===== src/rtl/game_pkg.sv =====
// Shared game constants: direction indices, FSM encoding, map geometry, wall tile id.
// Latency: n/a (declarations only).
// Backpressure: n/a.
package game_pkg;

    // Button bit indices into btn_n; also used directly as the 2-bit move direction code.
    localparam logic [1:0] DIR_UP = 2'd0;
    localparam logic [1:0] DIR_DN = 2'd1;
    localparam logic [1:0] DIR_LT = 2'd2;
    localparam logic [1:0] DIR_RT = 2'd3;

    // Map geometry and blocking tile, shared with render_map and the top level.
    localparam int          MAP_W_DEF   = 11;
    localparam int          MAP_H_DEF   = 11;
    localparam logic [15:0] WALL_ID_DEF = 16'h0002;

    localparam int ADDR_W = 19;
    localparam int POS_W  = 4;
    localparam int TILE_W = 16;

    typedef enum logic [1:0] {
        ST_IDLE = 2'd0,
        ST_READ = 2'd1,
        ST_WAIT = 2'd2
    } move_state_t;

endpackage


===== src/rtl/btn_press_repeat.sv =====
// Button press detector: edge detect on active-low buttons, priority encode, optional hold-repeat.
// Latency: press/dir registered one edge after the button is first seen low.
// Backpressure: none; press is a 1-cycle pulse and the consumer drops it if it cannot take it.
//
// Ports:
//   clk, rst    clock, synchronous active-high reset
//   btn_n[3:0]  debounced buttons, low = pressed ([0]=up [1]=down [2]=left [3]=right)
//   press       1-cycle pulse per accepted press or repeat
//   dir[1:0]    direction code of the press (valid with press)
module btn_press_repeat
    import game_pkg::*;
#(
    parameter int REPEAT_CYC = 0
) (
    input  logic       clk,
    input  logic       rst,
    input  logic [3:0] btn_n,
    output logic       press,
    output logic [1:0] dir
);

    localparam int CNT_W = (REPEAT_CYC > 1) ? $clog2(REPEAT_CYC) : 1;

    logic [3:0]       prev_n;
    logic [3:0]       edge_vec;
    logic             any_edge;
    logic [1:0]       win_dir;
    logic             hold_vld;
    logic [1:0]       hold_dir;
    logic [CNT_W-1:0] rep_cnt;

    // A press is a button low now that was high last cycle.
    assign edge_vec = ~btn_n & prev_n;
    assign any_edge = |edge_vec;

    always_comb begin
        win_dir = DIR_UP;
        if (edge_vec[DIR_UP])      win_dir = DIR_UP;
        else if (edge_vec[DIR_DN]) win_dir = DIR_DN;
        else if (edge_vec[DIR_LT]) win_dir = DIR_LT;
        else if (edge_vec[DIR_RT]) win_dir = DIR_RT;
    end

    always_ff @(posedge clk) begin
        if (rst) begin
            // "All pressed" so a button held through reset never counts as a fresh press.
            prev_n   <= 4'b0000;
            press    <= 1'b0;
            dir      <= DIR_UP;
            hold_vld <= 1'b0;
            hold_dir <= DIR_UP;
            rep_cnt  <= '0;
        end else begin
            prev_n <= btn_n;
            press  <= 1'b0;
            if (any_edge) begin
                press    <= 1'b1;
                dir      <= win_dir;
                hold_vld <= 1'b1;
                hold_dir <= win_dir;
                rep_cnt  <= '0;
            end else if (hold_vld && !btn_n[hold_dir]) begin
                // Winning button still held: inject a press every REPEAT_CYC cycles.
                if (REPEAT_CYC > 0) begin
                    if (rep_cnt == CNT_W'(REPEAT_CYC - 1)) begin
                        press   <= 1'b1;
                        dir     <= hold_dir;
                        rep_cnt <= '0;
                    end else begin
                        rep_cnt <= rep_cnt + 1'b1;
                    end
                end
            end else begin
                hold_vld <= 1'b0;
                rep_cnt  <= '0;
            end
        end
    end

endmodule


===== src/rtl/player_move_ctrl.sv =====
// Player movement controller: single-tile steps checked against map bounds and map BRAM walls.
// Latency: map_rd one edge after press detect; move/bump resolves RD_LAT edges later (OOB bump: one edge).
// Backpressure: none; presses arriving while busy are dropped, not queued.
//
// Ports:
//   clk, rst          clock, synchronous active-high reset
//   btn_n[3:0]        debounced buttons, low = pressed ([0]=up [1]=down [2]=left [3]=right)
//   map_addr[18:0]    registered map read address (y*MAP_W + x)
//   map_rd            1-cycle strobe in the cycle map_addr is presented
//   map_tile_id[15:0] map read data, sampled RD_LAT edges after map_rd rises
//   pos_x, pos_y      registered player grid position
//   moved, bumped     1-cycle result pulses (never together)
//   busy              high while a map read is outstanding
module player_move_ctrl
    import game_pkg::*;
#(
    parameter int          MAP_W      = MAP_W_DEF,
    parameter int          MAP_H      = MAP_H_DEF,
    parameter int          START_X    = 1,
    parameter int          START_Y    = 1,
    parameter logic [15:0] WALL_ID    = WALL_ID_DEF,
    parameter int          RD_LAT     = 1,
    parameter int          REPEAT_CYC = 0
) (
    input  logic              clk,
    input  logic              rst,
    input  logic [3:0]        btn_n,
    output logic [ADDR_W-1:0] map_addr,
    output logic              map_rd,
    input  logic [TILE_W-1:0] map_tile_id,
    output logic [POS_W-1:0]  pos_x,
    output logic [POS_W-1:0]  pos_y,
    output logic              moved,
    output logic              bumped,
    output logic              busy
);

    localparam int LAT_W = (RD_LAT > 1) ? $clog2(RD_LAT) : 1;
    localparam logic signed [4:0] MAP_W_S = 5'(MAP_W);
    localparam logic signed [4:0] MAP_H_S = 5'(MAP_H);

    logic        press;
    logic [1:0]  dir;

    move_state_t state_q, state_d;
    logic [LAT_W-1:0] lat_q, lat_d;
    logic [POS_W-1:0] tgt_x_q, tgt_x_d, tgt_y_q, tgt_y_d;
    logic [POS_W-1:0] pos_x_d, pos_y_d;
    logic [ADDR_W-1:0] map_addr_d;
    logic map_rd_d, moved_d, bumped_d, busy_d;

    logic signed [4:0] tx, ty;
    logic              oob;
    logic [ADDR_W-1:0] tgt_addr;

    btn_press_repeat #(
        .REPEAT_CYC (REPEAT_CYC)
    ) u_btn (
        .clk   (clk),
        .rst   (rst),
        .btn_n (btn_n),
        .press (press),
        .dir   (dir)
    );

    // Target one step away, in 5-bit signed so a step off the low edge shows up as negative.
    always_comb begin
        tx = $signed({1'b0, pos_x});
        ty = $signed({1'b0, pos_y});
        case (dir)
            DIR_UP:  ty = ty - 5'sd1;
            DIR_DN:  ty = ty + 5'sd1;
            DIR_LT:  tx = tx - 5'sd1;
            default: tx = tx + 5'sd1;
        endcase
    end

    assign oob = tx[4] || ty[4] || (tx >= MAP_W_S) || (ty >= MAP_H_S);

    // Only consumed when in bounds, so the low 4 bits are the true non-negative coordinates.
    assign tgt_addr = ADDR_W'(ty[3:0]) * ADDR_W'(MAP_W) + ADDR_W'(tx[3:0]);

    always_comb begin
        state_d    = state_q;
        lat_d      = lat_q;
        tgt_x_d    = tgt_x_q;
        tgt_y_d    = tgt_y_q;
        pos_x_d    = pos_x;
        pos_y_d    = pos_y;
        map_addr_d = map_addr;
        map_rd_d   = 1'b0;
        moved_d    = 1'b0;
        bumped_d   = 1'b0;
        busy_d     = busy;
        case (state_q)
            ST_IDLE: begin
                if (press) begin
                    if (oob) begin
                        bumped_d = 1'b1;
                    end else begin
                        map_addr_d = tgt_addr;
                        map_rd_d   = 1'b1;
                        busy_d     = 1'b1;
                        tgt_x_d    = tx[3:0];
                        tgt_y_d    = ty[3:0];
                        lat_d      = LAT_W'(RD_LAT - 1);
                        state_d    = ST_READ;
                    end
                end
            end
            ST_READ, ST_WAIT: begin
                // lat_q counts the remaining edges until read data is valid.
                if (lat_q == '0) begin
                    if (map_tile_id == WALL_ID) begin
                        bumped_d = 1'b1;
                    end else begin
                        pos_x_d = tgt_x_q;
                        pos_y_d = tgt_y_q;
                        moved_d = 1'b1;
                    end
                    busy_d  = 1'b0;
                    state_d = ST_IDLE;
                end else begin
                    lat_d   = lat_q - 1'b1;
                    state_d = ST_WAIT;
                end
            end
            default: begin
                busy_d  = 1'b0;
                state_d = ST_IDLE;
            end
        endcase
    end

    always_ff @(posedge clk) begin
        if (rst) begin
            state_q  <= ST_IDLE;
            lat_q    <= '0;
            tgt_x_q  <= '0;
            tgt_y_q  <= '0;
            pos_x    <= POS_W'(START_X);
            pos_y    <= POS_W'(START_Y);
            map_addr <= '0;
            map_rd   <= 1'b0;
            moved    <= 1'b0;
            bumped   <= 1'b0;
            busy     <= 1'b0;
        end else begin
            state_q  <= state_d;
            lat_q    <= lat_d;
            tgt_x_q  <= tgt_x_d;
            tgt_y_q  <= tgt_y_d;
            pos_x    <= pos_x_d;
            pos_y    <= pos_y_d;
            map_addr <= map_addr_d;
            map_rd   <= map_rd_d;
            moved    <= moved_d;
            bumped   <= bumped_d;
            busy     <= busy_d;
        end
    end

endmodule


===== config.mk =====
export PLATFORM = ihp-sg13g2
export DESIGN_NAME = player_move_ctrl
export DESIGN_NICKNAME = d
export VERILOG_FILES = /design/src/rtl/game_pkg.sv /design/src/rtl/btn_press_repeat.sv /design/src/rtl/player_move_ctrl.sv
export SDC_FILE = /design/constraint.sdc
export NUM_CORES = 1
export LEC_CHECK = 0
export BUFFER_PORTS_ARGS = -buffer_cell sg13g2_buf_4
export CAP_MARGIN = 40
export CORE_MARGIN = 24
export CORE_UTILIZATION = 41
export DETAILED_ROUTE_END_ITERATION = 16
export GPL_ROUTABILITY_DRIVEN = 0
export MAX_ROUTING_LAYER = Metal4
export PLACE_DENSITY_LB_ADDON = 0.3
export SLEW_MARGIN = 30
export SYNTH_ARGS = -nofsm -noshare
export SYNTH_HDL_FRONTEND = slang
export SYNTH_SLANG_ARGS = --single-unit

===== constraint.sdc =====
create_clock -name clk -period 1.9 [get_ports clk]
set_input_delay 0.285 -clock clk [delete_from_list [all_inputs] [get_ports clk]]
set_output_delay 0.285 -clock clk [all_outputs]
set_load 0.02 [all_outputs]

==> flow_metrics.env <==
export IMPL_status="completed"
export IMPL_hold_path_depth=2
export IMPL_path_class="reg -> reg"
export IMPL_cp_data_arrival_time_ps=1900
export IMPL_cts_num_sinks=35
export IMPL_portBuffers=41
export IMPL_cp_max_fo=8
export IMPL_cts_clk_slew_worst_paths_ps=40
export IMPL_dp_hpwl_um=11400
export IMPL_finalSetupTns_ps=0
export IMPL_endpoint_kind="register"
export IMPL_taps=0
export IMPL_ir_drop_uv=6930
export IMPL_internal_power_w=0.00136
export IMPL_cpMaxStageDelayCell="a221oi_1"
export IMPL_rows=30
export IMPL_synth_cell_types=36
export IMPL_hp_start="btn_n[2]"
export IMPL_clockPowerShare_pct=20.5
export IMPL_slew_headroom_pct=88.2
export IMPL_area_growth_pct=21.1
export IMPL_setup_viol=0
export IMPL_yosysWarnings=1
export IMPL_critPathLaunchType="register"
export IMPL_io_pins=53
export IMPL_synth_top_area_share_pct=30.1
export IMPL_routed_wl_metal4_um=831
export IMPL_multiInputGateArea_sq_um=3300
export IMPL_wl_um=13900
export IMPL_hold_viol=0
export IMPL_drtPass1Iterations=5
export IMPL_fin_crit_sh_pct=95.0
export IMPL_tightest_slew_ps=295
export IMPL_final_cell_mix="buf_1 (68), buf_4 (53), nor2_1 (48), a21oi_1 (42)"
export IMPL_final_common_cell="buf_1"
export IMPL_final_fill_count=824
export IMPL_p_switching_w=0.000388
export IMPL_dr_total_vias=3445
export IMPL_first_global_vias=3323
export IMPL_nets=588
export IMPL_grtUsageTotal_pct=9.28
export IMPL_min_to="u_btn.prev_n[2]"
export IMPL_antenna_found_initial=0
export IMPL_via_per_inst=6.05
export IMPL_top_layer_used="Metal4"
export IMPL_drive_gt1_share_pct=15.1
export IMPL_path_buf_inv=1
export IMPL_ys_seq_area_share_pct=30.1
export IMPL_swShare_pct=22.2
export IMPL_finalClockSkew_ps=3.13
export IMPL_path_cells="buf_8 > or2_1 > a221oi_1 > xor2_1 > xnor2_1 > a21oi_2 > and4_1 > or2_2 > mux2_1 > nor3_2"
export IMPL_regArea_sq_um=1720
export IMPL_drv_fanout=0
export IMPL_synth_top_cell_by_area="dfrbpq_1"
export IMPL_power_frac_comb_pct=19.7
export IMPL_start_util_pct=42.7
export IMPL_drc=0
export IMPL_cts_buffers=9
export IMPL_rsz0062_at_grt="no"
export IMPL_r2r_slack_ps=90
export IMPL_syn_area_sq_um=5700
export IMPL_wl_metal3_um=5920
export IMPL_die_y_um=166
export IMPL_hold_path_class="in -> reg"
export IMPL_syn_inst=435
export IMPL_wl_per_cell_um=24.5
export IMPL_synth_seq_cells=35
export IMPL_cts_root_buf="buf_4"
export IMPL_fmax_mhz=554
export IMPL_finalPower_w=0.00175
export IMPL_clock_latency_ps=220
export IMPL_avgSynthCellArea_sq_um=13.1
export IMPL_fp_dieW_um=166
export IMPL_crit_family="simple AND/OR/NAND/NOR gates"
export IMPL_antenna_cells=0
export IMPL_tritoncts="done"
export IMPL_grt_pass1_wl_um=21700
export IMPL_htree_num_levels=3
export IMPL_fin_crit_ps=1810
export IMPL_reg2reg_from="u_btn.dir[0]"
export IMPL_critPathMaxStageDelay_ps=290
export IMPL_power_leakage_nw=429
export IMPL_ff2ff_path_depth=10
export IMPL_cts_path_max_buffers=2
export IMPL_coreArea_sq_um=13300
export IMPL_placed_area_sq_um=6610
export IMPL_cap_violations=0
export IMPL_power_per_cell_area_nw_per_um2=254
export IMPL_drv_slew=0
export IMPL_dr_first_iter_drc_count=387
export IMPL_design_area_sq_um=6900
export IMPL_grt_overflow_total=0
export IMPL_reg2reg_to="map_addr[4]"
export IMPL_die_area_sq_um=27500
export IMPL_seqPwrFrac_pct=59.8
export IMPL_grt_start_max_net_pins=9
export IMPL_detail_route_antenna_nets=0
export IMPL_cp_data_required_time_ps=2000
export IMPL_synth_top_cells_by_area="dfrbpq_1 (30%), a21oi_1 (6.8%), nor2_1 (6.1%)"
export IMPL_drt_metal2_wl_um=7170
routing by layer:
metal / track usage, % / up-vias
Metal1: - / 1729
Metal5: - / -
Metal2: 17.4 / 1576
Metal3: 10.0 / 140
Metal4: 0.239 / 0
registers in the layout, indices dropped and copies added, names as in the netlist, 2 cells and up:
signal        count
pos_x             4
tgt_x_q           4
u_btn.prev_n      4
tgt_y_q           4
u_btn.dir         2
map_addr          8
pos_y             4
synth_stat cells (all sizes together):
master / n
nor3: 14
inv: 16
nor4: 10
or3: 4
nand2: 35
a21oi: 44
a221oi: 14
nand3b: 6
and3: 2
o21ai: 27
nor2b: 22
nor2: 48
nand2b: 15
or2: 9
dfrbpq: 35
tielo: 1
xor2: 4
tiehi: 1
xnor2: 21
a21o: 7
and2: 11
buf: 51
a22oi: 12
and4: 3
mux2: 4
nand3: 13
nand4: 6
cell families after synthesis:
| family | count (synthesis) | share of synthesized area [%] |
|---|---|---|
| AND/OR/NAND/NOR | 198 | 30.7 |
| AO/OA/AOI/OAI | 104 | 18.8 |
| buffers and inverters | 67 | 12.5 |
| flip-flops | 35 | 30.1 |
| XOR/XNOR | 25 | 6.37 |
| multiplexers | 4 | 1.27 |
| other | 2 | 0.255 |
worst reg2reg max path: cells and delay by family (launching register included):
family	cells	stage delay, ps
AOI/OAI and AO/OA	2	380
and+or+nand+nor	4	490
DFF	1	230
muxes	1	170
buffers and inverters	1	100
xor gates and xnor gates	2	310
area by class of cell:
class	instances	area share, %
timing repair buffer	127	18.8
multi-input combinational	331	47.8
inverter	16	1.29
tie	46	4.84
clock buffer	9	1.89
clock inverter	5	0.394
sequential	35	25.0
worst max path at each step:
| stage | startpoint | to | slack, ps | depth (start not counted) |
|---|---|---|---|---|
| after detailed placement | pos_y[2] | map_addr[4] | 60 | 11 |
| after global routing | u_btn.dir[0] | map_addr[4] | 2 | 10 |
| after global placement | pos_y[1] | map_addr[4] | 100 | 10 |
| final | u_btn.dir[0] | map_addr[4] | 90 | 10 |
| after floorplan | pos_x[0] | map_addr[4] | 240 | 10 |
| after CTS | pos_y[2] | map_addr[4] | 60 | 11 |
power by group through the flow:
stage               sequential (W)  clock, W  combinational, W
floorplan                  0.00106         0          0.000228
global placement           0.00106         0          0.000319
detailed placement         0.00106         0          0.000323
CTS                        0.00105  0.000375          0.000325
global route               0.00105  0.000403          0.000381
finish                     0.00105  0.000359          0.000345
through the flow:
stage | std cells | util (%) | worst slack (ps) | hold WS, ps
after CTS | 559 | 50.7 | 57.4 | 201
after detailed placement | 545 | 49.5 | 61.6 | 267
after global placement | 544 | 49.5 | 97.4 | 269
final | 569 | 51.8 | 94.3 | 215
after floorplan | 479 | - | 236 | 274
after global routing | 569 | 51.8 | 1.92 | 191
timing repair:
| item | in CTS | in global routing |
|---|---|---|
| setup endpoints to repair | 0 | 15 |
| setup buffers | 0 | 10 |
| endpoints found under the hold margin | 0 | 0 |
| resized for setup | 0 | 17 |
| hold buffers | 0 | 0 |
(Power assumes the default switching activity.)
